File: src/rtl/dm_store_buffer_pkg.sv
// dm_sb_pkg: widths, entry type and byte-merge helper for the store buffer
package dm_sb_pkg;
  localparam int DEPTH = 4;
  localparam int ADDR_W = 32;
  localparam int DATA_W = 32;
  localparam int STRB_W = DATA_W / 8;
  localparam int WA_W = ADDR_W - 2;
  localparam int PTR_W = $clog2(DEPTH);
  localparam int CNT_W = PTR_W + 1;
  typedef struct packed {
    logic [WA_W-1:0] wa;
    logic [DATA_W-1:0] data;
    logic [STRB_W-1:0] strb;
  } entry_t;
  function automatic entry_t merge(entry_t e, logic [STRB_W-1:0] strb, logic [DATA_W-1:0] data);
    entry_t r;
    r = e;
    for (int i = 0; i < STRB_W; i++) if (strb[i]) r.data[8*i+:8] = data[8*i+:8];
    r.strb = e.strb | strb;
    return r;
  endfunction
endpackage

File: src/rtl/dm_store_buffer_if.sv
// dm_store_buffer_if: CPU data port and SRAM port of the store buffer
interface dm_store_buffer_if;
  import dm_sb_pkg::*;
  logic cpu_data_read;
  logic [STRB_W-1:0] cpu_data_write;
  logic [ADDR_W-1:0] cpu_data_addr;
  logic [DATA_W-1:0] cpu_data_in;
  logic [DATA_W-1:0] cpu_data_out;
  logic cpu_stall;
  logic buf_empty;
  logic mem_read;
  logic [STRB_W-1:0] mem_write;
  logic [ADDR_W-1:0] mem_addr;
  logic [DATA_W-1:0] mem_di;
  logic [DATA_W-1:0] mem_do;
  modport slave(
    input cpu_data_read, cpu_data_write, cpu_data_addr, cpu_data_in, mem_do,
    output cpu_data_out, cpu_stall, buf_empty, mem_read, mem_write, mem_addr, mem_di
  );
  modport master(
    output cpu_data_read, cpu_data_write, cpu_data_addr, cpu_data_in, mem_do,
    input cpu_data_out, cpu_stall, buf_empty, mem_read, mem_write, mem_addr, mem_di
  );
endinterface

File: src/rtl/dm_store_buffer_sb_fifo.sv
// sb_fifo: store FIFO with tail-entry merge and per-entry word-address compare
module sb_fifo
  import dm_sb_pkg::*;
(
  input  logic clk,
  input  logic rst,
  input  logic push,
  input  logic merge_en,
  input  logic pop,
  input  entry_t din,
  input  logic [WA_W-1:0] cmp_wa,
  output entry_t head,
  output logic [WA_W-1:0] last_wa,
  output logic [CNT_W-1:0] count,
  output logic [DEPTH-1:0] hit
);
  entry_t mem [DEPTH];
  logic [PTR_W-1:0] hd, tl, lt;
  assign lt = tl - PTR_W'(1);
  assign head = mem[hd];
  assign last_wa = mem[lt].wa;
  for (genvar i = 0; i < DEPTH; i++) begin : g_cmp
    logic [PTR_W-1:0] off;
    assign off = PTR_W'(i) - hd;
    assign hit[i] = ({1'b0, off} < count) && (mem[i].wa == cmp_wa);
  end
  always_ff @(posedge clk) begin
    if (merge_en) mem[lt] <= merge(mem[lt], din.strb, din.data);
    if (push) mem[tl] <= din;
    if (rst) begin
      hd <= '0;
      tl <= '0;
      count <= '0;
    end else begin
      hd <= hd + PTR_W'(pop);
      tl <= tl + PTR_W'(push);
      count <= count + CNT_W'(push) - CNT_W'(pop);
    end
  end
endmodule

File: src/rtl/dm_store_buffer.sv
// dm_store_buffer: posted-write buffer between the CPU data port and the data SRAM
module dm_store_buffer
  import dm_sb_pkg::*;
(
  input logic clk,
  input logic rst,
  dm_store_buffer_if.slave bus
);
  entry_t head, req;
  logic [WA_W-1:0] wa, last_wa;
  logic [CNT_W-1:0] count;
  logic [DEPTH-1:0] hit;
  logic store, load, mem_rd, drain, coalesce, full, push;
  assign wa = bus.cpu_data_addr[ADDR_W-1:2];
  assign req = '{wa: wa, data: bus.cpu_data_in, strb: bus.cpu_data_write};
  assign store = |bus.cpu_data_write;
  assign load = bus.cpu_data_read && !store;
  assign mem_rd = load && !(|hit);
  assign drain = (count != '0) && !mem_rd;
  assign coalesce = store && (count > CNT_W'(1)) && (last_wa == wa);
  assign full = count == CNT_W'(DEPTH);
  assign push = store && !coalesce && !full;
  assign bus.cpu_stall = (load && |hit) || (store && !coalesce && full);
  assign bus.buf_empty = count == '0;
  assign bus.mem_read = mem_rd;
  assign bus.mem_write = drain ? head.strb : '0;
  assign bus.mem_addr = mem_rd ? bus.cpu_data_addr : drain ? {head.wa, 2'b00} : '0;
  assign bus.mem_di = drain ? head.data : '0;
  assign bus.cpu_data_out = bus.mem_do;
  sb_fifo u_fifo (
    .clk(clk),
    .rst(rst),
    .push(push),
    .merge_en(coalesce),
    .pop(drain),
    .din(req),
    .cmp_wa(wa),
    .head(head),
    .last_wa(last_wa),
    .count(count),
    .hit(hit)
  );
endmodule

File: src/flat_wrapper.sv
// flat-port wrapper written by rule: the top's interface ports become plain ports
module dm_store_buffer_flat import dm_sb_pkg::*;
  (clk, rst, bus_cpu_data_read, bus_cpu_data_write, bus_cpu_data_addr, bus_cpu_data_in, bus_mem_do, bus_cpu_data_out, bus_cpu_stall, bus_buf_empty, bus_mem_read, bus_mem_write, bus_mem_addr, bus_mem_di);
  dm_store_buffer_if bus_i ();
  input logic clk;
  input logic rst;
  input wire logic [$bits(bus_i.cpu_data_read)-1:0] bus_cpu_data_read;
  input wire logic [$bits(bus_i.cpu_data_write)-1:0] bus_cpu_data_write;
  input wire logic [$bits(bus_i.cpu_data_addr)-1:0] bus_cpu_data_addr;
  input wire logic [$bits(bus_i.cpu_data_in)-1:0] bus_cpu_data_in;
  input wire logic [$bits(bus_i.mem_do)-1:0] bus_mem_do;
  output wire logic [$bits(bus_i.cpu_data_out)-1:0] bus_cpu_data_out;
  output wire logic [$bits(bus_i.cpu_stall)-1:0] bus_cpu_stall;
  output wire logic [$bits(bus_i.buf_empty)-1:0] bus_buf_empty;
  output wire logic [$bits(bus_i.mem_read)-1:0] bus_mem_read;
  output wire logic [$bits(bus_i.mem_write)-1:0] bus_mem_write;
  output wire logic [$bits(bus_i.mem_addr)-1:0] bus_mem_addr;
  output wire logic [$bits(bus_i.mem_di)-1:0] bus_mem_di;
  assign bus_i.cpu_data_read = bus_cpu_data_read;
  assign bus_i.cpu_data_write = bus_cpu_data_write;
  assign bus_i.cpu_data_addr = bus_cpu_data_addr;
  assign bus_i.cpu_data_in = bus_cpu_data_in;
  assign bus_i.mem_do = bus_mem_do;
  assign bus_cpu_data_out = bus_i.cpu_data_out;
  assign bus_cpu_stall = bus_i.cpu_stall;
  assign bus_buf_empty = bus_i.buf_empty;
  assign bus_mem_read = bus_i.mem_read;
  assign bus_mem_write = bus_i.mem_write;
  assign bus_mem_addr = bus_i.mem_addr;
  assign bus_mem_di = bus_i.mem_di;
  dm_store_buffer u_core (.clk(clk), .rst(rst), .bus(bus_i));
endmodule
File: config.mk
export PLATFORM = asap7
export DESIGN_NAME = dm_store_buffer_flat
export DESIGN_NICKNAME = d
export VERILOG_FILES = /design/src/rtl/dm_store_buffer_pkg.sv /design/src/rtl/dm_store_buffer_if.sv /design/src/rtl/dm_store_buffer_sb_fifo.sv /design/src/rtl/dm_store_buffer.sv /design/src/flat_wrapper.sv
export SDC_FILE = /design/constraint.sdc
export NUM_CORES = 1
export LEC_CHECK = 0
export BUFFER_PORTS_ARGS = -buffer_cell BUFx2_ASAP7_75t_R
export CORE_ASPECT_RATIO = 1.25
export CORE_MARGIN = 1
export CORE_UTILIZATION = 55
export CORNER = TC
export CTS_BUF_LIST = BUFx4_ASAP7_75t_R BUFx8_ASAP7_75t_R BUFx16f_ASAP7_75t_R
export CTS_CLUSTER_DIAMETER = 50
export DETAILED_ROUTE_END_ITERATION = 7
export PLACE_DENSITY = 0.88
export SKIP_LAST_GASP = 1
export SLEW_MARGIN = 30
export SYNTH_ARGS = -nofsm -noshare
export SYNTH_HDL_FRONTEND = slang
export SYNTH_SLANG_ARGS = --single-unit
File: constraint.sdc
# times in ps, capacitances in fF
create_clock -name clk -period 430 [get_ports clk]
set_clock_uncertainty 15 [all_clocks]
set_input_delay 21.5 -clock clk [delete_from_list [all_inputs] [get_ports clk]]
set_output_delay 21.5 -clock clk [all_outputs]
set_load 2 [all_outputs]
# == Yosys cells after proc, flatten, opt, wreduce, memory -nomap -nowiden ==
# Memory sizes are Yosys's and may differ from the RTL's. A register that Yosys moved wholly into a read port is not among the register bits.
# Index checks and enable logic that the tools add are counted.
# totals
inputBits,103
register_bits,7
n_memories,1
out_inout_bits,103
mem_bits_rw,264
word_cells,69
# memory_table
name,words,word_bits,read_ports,rd_clocked_by_memory_dff,wr,line,text
u_core.u_fifo.mem,4,66,6,1,1,dm_store_buffer_sb_fifo.sv:17,entry_t mem [DEPTH];
# classes
mux,20
n_lt_le_gt_ge,5
add_sub_neg,9
n_eq_ne,6
n_reduce_logical,24
n_bitwise,1
# op_table
cell,n
30-bit equality test,5
32-bit 2-to-1 mux,3
66-bit 2-to-1 mux,1
66-bit OR reduction,1
8-bit 2-to-1 mux,8
1-bit logical AND,13
2-bit by 3-bit < comparator with 1-bit output,4
4-bit OR reduction,2
1-bit zero test,5
1-bit 2-to-1 mux,5
2-bit by 1-bit adder with 2-bit output,2
2-bit 2-to-1 mux,2
4-bit 2-to-1 mux,1
4-bit bitwise OR,1
"1-bit by 2-bit subtractor with 2-bit output, first input constant",2
"2-bit subtractor, first input constant",2
3-bit by 1-bit adder with 3-bit output,1
"3-bit equality test, second input constant",1
"3-bit by 1-bit greater-than comparator with 1-bit output, second input constant",1
3-bit zero test,1
3-bit nonzero test,1
3-bit by 1-bit subtractor with 3-bit output,1
"2-bit by 1-bit subtractor with 2-bit output, second input constant",1
1-bit logical OR,1

# == Logic depth before layout (Yosys ltp) ==
# Gate-level depths: netlist of run 1.
# An unclocked memory read counts as a cell.
# depth
depth_word,11
ltp_mapped,16
depth_no_buf,13

# == Cells and area by module ==
# From an unflattened synthesis of run 1, not the netlist that was laid out.
# hier_totals
hier_cells,2299
area_unflattened_um2,272.004
# modules_own_cells
mod,area_each_um2,cells_per_inst,seq_area_each_um2,instances
sb_fifo,252.161,2080,79.024,1
dm_store_buffer,19.843,219,0.000,1

# == Worst setup path after synthesis of run 1 ==
# Ideal clock, no wire load.
# synth_timing
kind,reg2reg
startpoint,register u_core.u_fifo.tl[1]
endpoint,memory u_core.u_fifo.mem[2][58] (netlist bit)
period_less_slack_ps,490.8
setup_time_ps,18.4
path_stages_with_launch,15
slack_ps,-60.8
required_time_ps,396.6
t_arrival_ps,457.4
path_buffers,5
path_cell_list,DFFHQNx1 > INVx2 > BUFx2 > BUFx2 > AOI211x1 > OR4x1 > OR5x1 > OR3x1 > OR3x1 > AO21x1 > BUFx3 > BUFx6f > BUFx12f > NAND2x1 > OA21x2
# synth_via
elab_chain_len,11
elab_cells_between_ends,15
cone_classes,1 x add/sub; 1 x eq/ne; 7 x mux; 5 x reduce/logical; 1 x memory
# synth_rtl
item,line,text
from (decl),dm_store_buffer_sb_fifo.sv:18,"logic [PTR_W-1:0] hd, tl, lt;"
from (signal assigned),dm_store_buffer_sb_fifo.sv:36,tl <= tl + PTR_W'(push);
2-bit by 1-bit subtractor with 2-bit output,dm_store_buffer_sb_fifo.sv:19,assign lt = tl - PTR_W'(1);
memory 4 x 66 bit,-,
30-bit equality test,dm_store_buffer.sv:20,assign coalesce = store && (count > CNT_W'(1)) && (last_wa == wa);
1-bit logical AND,dm_store_buffer.sv:20,
1-bit zero test,dm_store_buffer.sv:22,assign push = store && !coalesce && !full;
1-bit logical AND (2 in series),dm_store_buffer.sv:22,
1-bit 2-to-1 mux,dm_store_buffer_sb_fifo.sv:29,if (push) mem[tl] <= din;
1-bit 2-to-1 mux (not written as such),dm_store_buffer_sb_fifo.sv:29,
66-bit OR reduction (no line),-,
66-bit 2-to-1 mux (no line) (tied with other cells),-,
to (decl),dm_store_buffer_sb_fifo.sv:17,
# Parallel ways exist; a longest one is shown, timed or not.

# == Worst setup path in the final report of run 1 ==
# layout_timing
startpoint,register u_core.u_fifo.tl[1]
endpoint,memory u_core.u_fifo.mem[2][45] (netlist bit)
# The elaborated chain is that of the path after synthesis.

==> summary.md, run 1 <==
| Metric | Value |
|---|---|
| Switch share | `0.346` |
| DIE AREA | `605 sq um` |
| #FFs+latches synth | `271` |
| Hold path depth | `5` |
| Warning count from the yosys run | `1` |
| Via density | `8.50` |
| Share of the synthesized area in the top cell type | `0.282` |
| Worst R2R End | `u_core.u_fifo.mem[2][45]` |
| Max FO, Critical Path | `42` |
| Worst setup path class | `flop to flop` |
| Setup crit end kind | `flop` |
| RSZ-0062 raised after global routing | `yes` |
| Violated checks | `setup timing` |
| Routed WL per cell | `3.00 um` |
| Htree depth | `1` |
| Fin util | `0.670` |
| Post-Syn Area | `280 sq um` |
| Crit start category | `flop` |
| Total negative slack | `-41532 ps` |
| Internal power | `0.00242 W` |
| Peak supply drop | `5.45 mV` |
| Share of cells above drive strength 1 | `0.543` |
| IO Pins | `206` |
| Clock network fraction of design power | `0.150` |
| Largest net degree at the start of global routing | `165` |
| R2R setup slack | `-141 ps` |
| Final #Nets | `2861` |
| Dominant synthesized flop cell | `DFFHQNx1` |
| Setup WS post-layout | `-141 ps` |
| Detailed Place HPWL | `5.26 mm` |
| CTS sink cnt | `271` |
| Syn_nets | `2478` |
| Total grt overflow | `0` |
| FP Rows | `93` |
| Clk slew on worst S/H paths | `20 ps` |
| Hold Crit Start | `bus_cpu_data_in[8]` |
| Syn avg cell area | `0.118 sq um` |
| Worst slew margin | `0.147` |
| Filler cell count | `1955` |
| Initial DRC Count | `627` |
| Number of port buffers | `141` |
| CTS max path bufs | `3` |
| Slew @ Worst Pin | `273 ps` |
| CTS Buf Count | `16` |
| Dpl cells | `2723` |
| Later-pin clock latency in the skew report | `90 ps` |
| Ys async rst share | `0` |
| Complex-gate fraction of the synthesized area | `0.329` |
| Core ar. | `506 sq um` |
| Vias | `25.1k` |
| Pwr dens | `10900 nW/um^2` |
| Synth cell types | `34` |
| Post-route minimum period | `571 ps` |
| DRT antenna net count | `0` |
| WHS | `1.96 ps` |
| Hold endpoint | `u_core.u_fifo.mem[1][12]` |
| Synth cell count leaders | `NAND2x1 (400), DFFHQNx1 (271), OA21x2 (270), AO21x1 (267), OA211x2 (252)` |
| First-pass GRT wire length | `12.7 mm` |
| Crit path DAT | `634 ps` |
| Worst endpoint required time | `493 ps` |
| HP Class | `primary input to flop` |
| Vias in the first global route | `22.7k` |
| DRC violations left | `0` |
| Flop pwr share | `0.348` |
| Comb pwr share | `0.502` |
| CTS tree | `built` |
| Net Switching | `0.00128 W` |
| GP Congestion | `0.660` |
| Post-Route WL | `8.85 mm` |
| Fin cells | `2952` |
| Die height | `27.2 um` |
| Clock root cell | `BUFx8` |
| Outcome | `complete, but fails checks` |
| Top-count cell post-synth | `NAND2x1` |
| ANT cells | `0` |
| Initial core utilization | `0.554` |
| Synth area leaders | `DFFHQNx1 (28%), NAND2x1 (12%), OA211x2 (10%)` |
| Reg2reg path depth | `15` |
| Register area share after synthesis | `0.282` |
| Adder-cell share of the synthesized area | `0.000468` |
| P_leak | `329 nW` |
| Area Growth Syn to Fin | `20.8%` |
| Die width | `22.2 um` |
| Final Max Tran Viols | `0` |
| XOR/XNOR Fraction of Synth Area | `0.0715` |
| # setup viols final | `341` |
| Mapped Cells | `2375` |
| Leading area contributor after synthesis | `DFFHQNx1` |
| Final Hold Vio Count | `0` |
| Largest family of logic cells by synthesized area | `compound AO/OA/AOI/OAI gates` |
| Post-route clock period utilization | `1.33` |
| Maximum clock frequency | `1750 MHz` |
| Simple-Gate Fraction of Synth Area | `0.219` |
| R2R Path Start | `u_core.u_fifo.tl[1]` |
| GRT Resource Usage Total | `0.168` |
| # Max-Cap Violations | `0` |
| DR pass1 iterations | `6` |
==> placed cells by master (no fill, tap or decap), drive strengths merged, types with 8 or more instances in the layout <==
master and n:
OA21 270, OR5 17, AOI21 26, BUF 632
XNOR2 115, OR2 15, XOR2 10, NAND2 400
AND3 29, AO22 8, OA211 252, OAI21 11
AO221 13, INV 176, DFFHQN 271, AND2 126
OR4 30, OAI22 9, AO21 267, OR3 9
NOR2 51, AO211 8
==> state kept, by name, summed over array words and instances (netlist names) <==
name                 cells
u_core.u_fifo.mem      264
u_core.u_fifo.hd         2
u_core.u_fifo.tl         2
u_core.u_fifo.count      3
==> critical path: stages, from the launching register on <==
cell	delay (ps)
DFFHQNx3	79
BUFx10	40
OA211x2	56
OA21x2	26
OR3x1	35
OR5x1	54
NOR3x1	28
BUFx3	28
BUFx6f	16
AO21x1	25
AO21x2	35
BUFx6f	26
BUFx6f	22
BUFx12f	21
NAND2x2	10
OA21x2	20
==> stage by stage <==
stage / setup slack (ps) / power (W) / area [sq um]
after global routing: -143 / 0.00378 / 339
after CTS: -113 / 0.00363 / 335
after floorplan: -53.8 / 0.00263 / 285
after detailed placement: -111 / 0.00299 / 304
final: -141 / 0.00371 / 339
after global placement: -106 / 0.00296 / 304
==> routing by layer <==
metal	global-route usage	wire, um	vias up
M6	0.000731	6	2
M1	-	-	8824
M7	0	2	-
M3	0.361	4410	2738
M4	0.0468	1540	452
M2	0.340	2310	13100
M5	0.0657	583	20
==> power groups by stage <==
stage / Clock (W) / Sequential (W) / Combinational, W
CTS: 0.000551 / 0.00129 / 0.00180
floorplan: 0 / 0.00133 / 0.00131
global route: 0.000571 / 0.00130 / 0.00191
global placement: 0 / 0.00130 / 0.00165
finish: 0.000557 / 0.00129 / 0.00186
detailed placement: 0 / 0.00131 / 0.00168
==> how the worst max path moves through the flow <==
stage | to | slack, ps | cells past startpoint | startpoint
after floorplan | u_core.u_fifo.mem[2][43] | -54 | 15 | u_core.u_fifo.tl[0]
after global placement | u_core.u_fifo.mem[2][29] | -106 | 12 | u_core.u_fifo.tl[0]
after detailed placement | u_core.u_fifo.mem[0][58] | -111 | 13 | u_core.u_fifo.tl[0]
after CTS | bus_cpu_stall | -113 | 14 | u_core.u_fifo.tl[0]
after global routing | u_core.u_fifo.mem[1][5] | -143 | 13 | u_core.u_fifo.tl[1]
final | u_core.u_fifo.mem[2][45] | -141 | 15 | u_core.u_fifo.tl[1]
==> repair_timing <==
| action | CTS | global route |
|---|---|---|
| resized for setup | 185 | 59 |
| hold buffers | 104 | 4 |
| endpoints found under the setup margin | 340 | 340 |
| cloned | 30 | 7 |
| hold endpoints to repair | 215 | 4 |
| pin swaps | 37 | 15 |
| setup buffers | 48 | 11 |
==> area by class of cell <==
type / instances / area [sq um] / share of cell area
Multi-Input combinational cell: 1685 / 176 / 0.520
Sequential cell: 271 / 79.1 / 0.234
Timing Repair Buffer: 611 / 63.9 / 0.189
Inverter: 173 / 7.70 / 0.0227
Clock buffer: 21 / 5.57 / 0.0164
Tap cell: 186 / 5.42 / 0.0160
Clock inverter: 5 / 0.933 / 0.00275
==> kinds of logic after synthesis <==
| kind of cell | count (synthesis) |
|---|---|
| adder cells (fa/ha/maj) | 1 |
| AND/OR/NAND/NOR | 685 |
| flip-flops | 271 |
| AO/OA/AOI/OAI | 873 |
| buffers and inverters | 420 |
| XOR/XNOR | 125 |
Power figures use the tool's default switching activity.
==> inputs of run 2 (changes only) <==
--- a/constraint.sdc
+++ b/constraint.sdc
@@ -5,2 +5,2 @@
 set_output_delay 21.5 -clock clk [all_outputs]
-set_load 2 [all_outputs]
+set_load 5 [all_outputs]
==> summary.md, run 2 (synthesized netlist as in run 1, its figures left out) <==
| Metric | Value |
|---|---|
| Outcome | `complete, but fails checks` |
| Violated checks | `setup timing` |
| CTS tree | `built` |
| Filler cell count | `1968 (+0.66%)` |
| Share of cells above drive strength 1 | `0.532 (-0.0111)` |
| Routed WL per cell | `2.87 um (-4.1%)` |
| Core ar. | `506 sq um (unchanged)` |
| Max FO, Critical Path | `17 (-60%)` |
| RSZ-0062 raised after global routing | `yes` |
| P_leak | `322 nW (-2.3%)` |
| R2R Path Start | `u_core.u_fifo.tl[0]` |
| Setup WS post-layout | `-135 ps (+6.63 ps)` |
| FF+latch area | `79.1 sq um (unchanged)` |
| Peak supply drop | `5.66 mV (+4.0%)` |
| Switch share | `0.351 (+0.00473)` |
| Clock network fraction of design power | `0.145 (-0.005)` |
| FP Rows | `93 (unchanged)` |
| DR pass1 iterations | `5 (-1)` |
| First-pass GRT wire length | `11.9 mm (-6.2%)` |
| Maximum clock frequency | `1770 MHz (+1.2%)` |
| Area of the multi-input gates | `175 sq um (-0.48%)` |
| Largest register FFs | `264 (unchanged)` |
| Final Max Tran Viols | `0 (unchanged)` |
| Comb pwr share | `0.515 (+0.013)` |
| DRT antenna net count | `0 (unchanged)` |
| Register name with the most flops | `u_core.u_fifo.mem` |
| Largest regs | `u_core.u_fifo.mem (264), u_core.u_fifo.count (3)` |
| # Max-Cap Violations | `0 (unchanged)` |
| Number of port buffers | `141 (unchanged)` |
| Htree depth | `1 (unchanged)` |
| Detailed Place HPWL | `5.31 mm (+0.92%)` |
| Post-route minimum period | `565 ps (-6.63 ps)` |
| Setup crit end kind | `output port` |
| Die height | `27.2 um (unchanged)` |
| Crit start category | `flop` |
| Vias in the first global route | `22.3k (-1.6%)` |
| Initial core utilization | `0.554 (unchanged)` |
| Largest net degree at the start of global routing | `110 (-33%)` |
| Pre-CTS setup slack | `-109 ps (+2.00 ps)` |
| Worst setup path class | `flop to output port` |
| Total grt overflow | `0 (unchanged)` |
| Final #Nets | `2866 (+0.17%)` |
| Post-Route WL | `8.50 mm (-3.9%)` |
| WHS | `2.83 ps (+0.869 ps)` |
| Slew @ Worst Pin | `286 ps (+13.1 ps)` |
| DIE AREA | `605 sq um (unchanged)` |
| Flop pwr share | `0.340 (-0.008)` |
| CTS Buf Count | `16 (unchanged)` |
| Area Growth Syn to Fin | `19.8%` |
| ANT cells | `0 (unchanged)` |
| Final Hold Vio Count | `0 (unchanged)` |
| Finished Cell Area | `336 sq um (-0.84%)` |
| GRT Resource Usage Total | `0.155 (-0.0121)` |
| GP Congestion | `0.664 (+0.65%)` |
| Overall power | `0.00377 W (+1.8%)` |
| Commonest non-fill, non-tap cell in the layout | `NAND2x1` |
| Vias | `25.0k (-0.57%)` |
| CP endpoint | `bus_mem_addr[6]` |
| Die width | `22.2 um (unchanged)` |
| Clk slew on worst S/H paths | `19 ps (-2 ps)` |
| Placed inst area | `306 sq um (+0.54%)` |
| Net Switching | `0.00132 W (+3.2%)` |
| IO Pins | `206 (unchanged)` |
| CTS sink cnt | `271 (unchanged)` |
| Internal power | `0.00245 W (+1.1%)` |
| Commonest non-fill, non-tap cells in the layout | `NAND2x1 (390), BUFx3 (297), OA21x2 (270), DFFHQNx1 (267), AO21x1 (255)` |
| Crit path DAT | `528 ps (-106 ps)` |
| Via density | `8.43 (-0.80%)` |
| Worst endpoint required time | `394 ps (-99 ps)` |
| CTS max path bufs | `3 (unchanged)` |
| Total negative slack | `-39544 ps (+1988 ps)` |
| Pwr dens | `11200 nW/um^2 (+2.6%)` |
| R2R setup slack | `-133 ps (+9 ps)` |
| Hold Crit Start | `bus_cpu_data_addr[30]` |
| Post-route clock period utilization | `1.31 (-0.0154)` |
| # setup viols final | `341 (unchanged)` |
| Reg2reg path depth | `16 (+1)` |
| Initial DRC Count | `553 (-12%)` |
| HP Class | `primary input to flop` |
| DRC violations left | `0 (unchanged)` |
| Later-pin clock latency in the skew report | `89 ps (about the same)` |
| Worst slew margin | `0.106 (-0.0410)` |
| Clock root cell | `BUFx8` |
| Worst R2R End | `u_core.u_fifo.mem[0][34]` |
| Critical Path Source | `u_core.u_fifo.mem[0][63]` |
## run 2: cell count changes in the layout (fill, tap and decap cells not counted), sizes merged
cell | before | now
INV | 176 | 180
BUF | 632 | 635
CKINVDC | 2 | 0
AND2 | 126 | 125
AO21 | 267 | 270
## run 2: metrics by stage
| stage | utilization | instances |
|---|---|---|
| finish | 0.664 | 2959 |
| global route | 0.664 | 2959 |
| CTS | 0.650 | 2915 |
| detailed placement | 0.605 | 2743 |
| global placement | 0.605 | 2743 |
| floorplan | - | 2375 |
## run 2: worst min path at each step
stage	endpoint	slack, ps	depth (start not counted)
finish	u_core.u_fifo.mem[1][64]	3	4
global route	u_core.u_fifo.mem[1][6]	0.4	5
CTS	u_core.u_fifo.mem[1][17]	0.7	5
detailed placement	u_core.u_fifo.tl[0]	25	2
global placement	u_core.u_fifo.tl[0]	25	2
floorplan	u_core.u_fifo.tl[0]	1	1
## run 2: worst max-delay path: stages (launching register included)
cell	delay (ps)
DFFHQNx1	65
XNOR2x2	45
OR4x1	44
OR4x1	45
OR4x1	40
AND4x1	20
INVx1	13
OR3x1	26
INVx2	16
BUFx6f	23
BUFx4	42
AO21x1	30
BUFx3	24
## run 2: cell type report
class / count / area share
flip-flops and latches: 271 / 0.236
repair buffers: 614 / 0.186
well taps: 186 / 0.0161
clock buffers: 21 / 0.0161
multi-input cells: 1687 / 0.522
clock inverters: 7 / 0.00169
inverters: 173 / 0.0229
## run 2: routing by layer
metal / global-route usage / up-vias / wire length [um] / share of wire
M1: - / 8841 / - / -
M2: 0.323 / 13200 / 2300 / 0.27
M3: 0.343 / 2538 / 4340 / 0.51
M4: 0.0394 / 396 / 1430 / 0.17
M5: 0.0444 / 22 / 415 / 0.049
M6: 0.000835 / 4 / 4 / 0.00047
M7: 0.00149 / - / 5 / 0.00059
## run 2: power groups by stage
stage          clock network (W)  registers (W)  logic (W)
2_1_floorplan                  0        0.00133    0.00136
3_3_place_gp                   0        0.00130    0.00171
3_5_place_dp                   0        0.00131    0.00174
4_1_cts                 0.000541        0.00128    0.00186
5_1_grt                 0.000563        0.00129    0.00199
6_report                0.000549        0.00128    0.00194
## run 2: repair_timing
action | CTS | global route
hold buffers | 100 | 0
pin swaps | 19 | 23
gates resized for setup | 177 | 56
hold endpoints to repair | 213 | 0
setup endpoints to repair | 339 | 340
setup buffers | 30 | 29
gates cloned | 14 | 12
==> inputs of run 3 (changes only) <==
- CORE_MARGIN: 1 -> not set
- PLACE_DENSITY: 0.88 -> 0.89
- SYNTH_HIERARCHICAL: not set -> 1
- SYNTH_MINIMUM_KEEP_SIZE: not set -> 0
==> summary.md, run 3 <==
| Metric | Value |
|---|---|
| Outcome | `complete, but fails checks` |
| Violated checks | `setup timing` |
| Max FO, Critical Path | `13 (-4)` |
| Comb pwr share | `0.625 (+0.110)` |
| HP Class | `primary input to flop` |
| GRT Resource Usage Total | `0.165 (+0.00957)` |
| Mapped Cells | `2299 (-3.2%)` |
| Largest net degree at the start of global routing | `84 (-24%)` |
| Clock root cell | `BUFx8` |
| DIE AREA | `588 sq um (-2.7%)` |
| Internal power | `0.00368 W (+50%)` |
| Ys async rst share | `0 (unchanged)` |
| Worst setup path class | `flop to flop` |
| CTS Buf Count | `17 (+1)` |
| DRT antenna net count | `0 (unchanged)` |
| Syn avg cell area | `0.118 sq um (+0.22%)` |
| Syn_nets | `2403 (-3.0%)` |
| Setup WS post-layout | `-173 ps (-37.9 ps)` |
| Post-route clock period utilization | `1.40 (+0.0882)` |
| Worst slew margin | `0.381 (+0.274)` |
| Global routing's busiest layer | `M3` |
| Final #Nets | `2874 (+0.28%)` |
| Crit start category | `flop` |
| Post-Route WL | `8.57 mm (+0.82%)` |
| M2 GRT Util | `0.331 (+0.00766)` |
| Synth area leaders | `DFFHQNx1 (29%), AO21x1 (12%), NOR2x1 (7.2%)` |
| DRC violations left | `0 (unchanged)` |
| CTS tree | `built` |
| Htree depth | `1 (unchanged)` |
| CTS max path bufs | `3 (unchanged)` |
| Leading area contributor after synthesis | `DFFHQNx1` |
| Peak supply drop | `7.53 mV (+33%)` |
| Clk slew on worst S/H paths | `22 ps (+3 ps)` |
| Crit path DAT | `659 ps (+131 ps)` |
| GP Congestion | `0.614 (-7.5%)` |
| Dominant synthesized flop cell | `DFFHQNx1` |
| Clock network fraction of design power | `0.091 (-0.054)` |
| Post-route minimum period | `603 ps (+37.9 ps)` |
| Switch share | `0.407 (+0.0562)` |
| FP Rows | `91 (-2.2%)` |
| P_leak | `295 nW (-8.3%)` |
| Initial core utilization | `0.559 (+0.00423)` |
| Setup crit end kind | `flop` |
| Commonest non-fill, non-tap cells in the layout | `AO21x1 (374), BUFx2 (337), DFFHQNx1 (267), BUFx3 (257), INVx1 (231)` |
| Maximum clock frequency | `1660 MHz (-6.3%)` |
| Largest regs | `u_core/u_fifo/mem (264), u_core/u_fifo/count (3)` |
| M3 WL | `4.42 mm (+1.8%)` |
| Core ar. | `487 sq um (-3.7%)` |
| CTS sink cnt | `271 (unchanged)` |
| Wire length on M2 | `2.34 mm (+1.8%)` |
| Detailed Place HPWL | `5.44 mm (+2.4%)` |
| Fin util | `0.680 (+0.0158)` |
| Routed WL per cell | `2.89 um (+0.69%)` |
| Initial DRC Count | `837 (+51%)` |
| Synth cell types | `39 (+15%)` |
| Synth cell count leaders | `AO21x1 (375), DFFHQNx1 (271), INVx1 (235), NOR2x1 (224), BUFx2 (207)` |
| Share of cells above drive strength 1 | `0.435 (-0.0961)` |
| Finished Cell Area | `331 sq um (-1.4%)` |
| Register name with the most flops | `u_core/u_fifo/mem` |
| WL M4 | `1.34 mm (-6.8%)` |
| Post-Syn Area | `272 sq um (-3.0%)` |
| Flop pwr share | `0.284 (-0.056)` |
| Worst endpoint required time | `487 ps (+93 ps)` |
| Final Max Tran Viols | `0 (unchanged)` |
| Commonest non-fill, non-tap cell in the layout | `AO21x1` |
| Die width | `21.9 um (-1.4%)` |
| WHS | `1.94 ps (-0.896 ps)` |
| Area Growth Syn to Fin | `21.7%` |
| Warning count from the yosys run | `34 (+33)` |
| Register area share after synthesis | `0.291 (+0.00869)` |
| Pwr dens | `18700 nW/um^2 (+67%)` |
| Later-pin clock latency in the skew report | `90 ps (about the same)` |
| #FFs+latches synth | `271 (unchanged)` |
| Vias | `24.9k (-0.072%)` |
| # setup viols final | `339 (-0.59%)` |
| Placed inst area | `305 sq um (-0.34%)` |
| Net Switching | `0.00252 W (+91%)` |
| RSZ-0062 raised after global routing | `yes` |
| # Max-Cap Violations | `0 (unchanged)` |
| First-pass GRT wire length | `12.5 mm (+4.9%)` |
| Total negative slack | `-47564 ps (-8020 ps)` |
| Die height | `26.9 um (-1.4%)` |
| Overall power | `0.00620 W (+64%)` |
| Vias in the first global route | `23.0k (+3.1%)` |
| Largest register FFs | `264 (unchanged)` |
| Number of port buffers | `141 (unchanged)` |
| Filler cell count | `1892 (-3.9%)` |
| Total grt overflow | `0 (unchanged)` |
| Grt M3 use | `0.362 (+0.0193)` |
| Share of the synthesized area in the top cell type | `0.291 (+0.00869)` |
| DR pass1 iterations | `4 (-1)` |
| ANT cells | `0 (unchanged)` |
| GRT M4 Usage | `0.0456 (+0.00617)` |
| Top-count cell post-synth | `AO21x1` |
| Via density | `8.42 (-0.21%)` |
| IO Pins | `206 (unchanged)` |
| Final Hold Vio Count | `0 (unchanged)` |
| Slew @ Worst Pin | `198 ps (-87.8 ps)` |
-- run 3: timing repair --
item,4_1_cts,5_1_grt
hold buffers,195,1
gates resized for setup,21,32
cloned,5,8
endpoints found under the setup margin,339,340
setup buffers,6,3
pin swaps,2,0
hold endpoints to repair,254,2
-- run 3: final timing paths --
check	endpoint	startpoint	slack, ps	depth (start not counted)
worst max-delay path	u_core/u_fifo/mem[2][14]	u_core/u_fifo/tl[0]	-173	18
worst min-delay path	u_core/u_fifo/mem[3][35]	bus_cpu_data_in[31]	2	5
worst max register to register	u_core/u_fifo/mem[2][14]	u_core/u_fifo/tl[0]	-173	18
worst min register to register	u_core/u_fifo/mem[2][0]	u_core/u_fifo/mem[2][0]	39	1
-- run 3: worst max-delay path, stage by stage (launching register included) --
cell      delay (ps)
DFFHQNx3          73
BUFx6f            23
BUFx6f            20
BUFx6f            20
NAND2x1           10
OA211x2           37
AO21x1            24
INVx1             14
OAI22x1           13
OR4x1             38
OR5x1             45
OR5x1             51
AND3x2            28
BUFx6f            21
AND2x4            26
AOI22x1           35
BUFx6f            35
AO32x1            28
AO21x1            18
-- run 3: logic make-up after synthesis --
| group | Yosys count | share of synthesized area |
|---|---|---|
| and+or+nand+nor | 675 | 0.221 |
| AOI/OAI and AO/OA | 767 | 0.315 |
| xor gates and xnor gates | 121 | 0.0713 |
| DFF | 271 | 0.291 |
| buffers and inverters | 463 | 0.101 |
| adders and majority gates | 2 | 0.00123 |
-- run 3: per-layer routing --
layer | share of wire | vias up
M7 | 0.00047 | -
M6 | 0.0012 | 2
M5 | 0.053 | 12
M4 | 0.16 | 390
M3 | 0.52 | 2661
M2 | 0.27 | 13000
M1 | - | 8882
-- run 3: power by group through the flow --
stage / clock network [W] / logic, W / registers, W
finish: 0.000565 / 0.00387 / 0.00176
global route: 0.000580 / 0.00397 / 0.00178
CTS: 0.000557 / 0.00374 / 0.00175
detailed placement: 0 / 0.00366 / 0.00178
global placement: 0 / 0.00360 / 0.00177
floorplan: 0 / 0.00279 / 0.00183
-- run 3: area by class of cell --
cell class / count / area, sq um / area share
clock buffers: 22 / 5.60 / 0.0169
clock inverters: 8 / 0.904 / 0.00273
inverters: 236 / 10.4 / 0.0315
multi-input cells: 1566 / 168 / 0.508
flip-flops and latches: 271 / 79.1 / 0.239
well taps: 182 / 5.31 / 0.0160
repair buffers: 678 / 61.5 / 0.186
-- run 3: metrics by stage --
stage / cells / setup WS, ps
4_1_cts: 2949 / -159
3_5_place_dp: 2713 / -158
2_1_floorplan: 2299 / -170
6_report: 2963 / -173
5_1_grt: 2963 / -172
3_3_place_gp: 2711 / -159
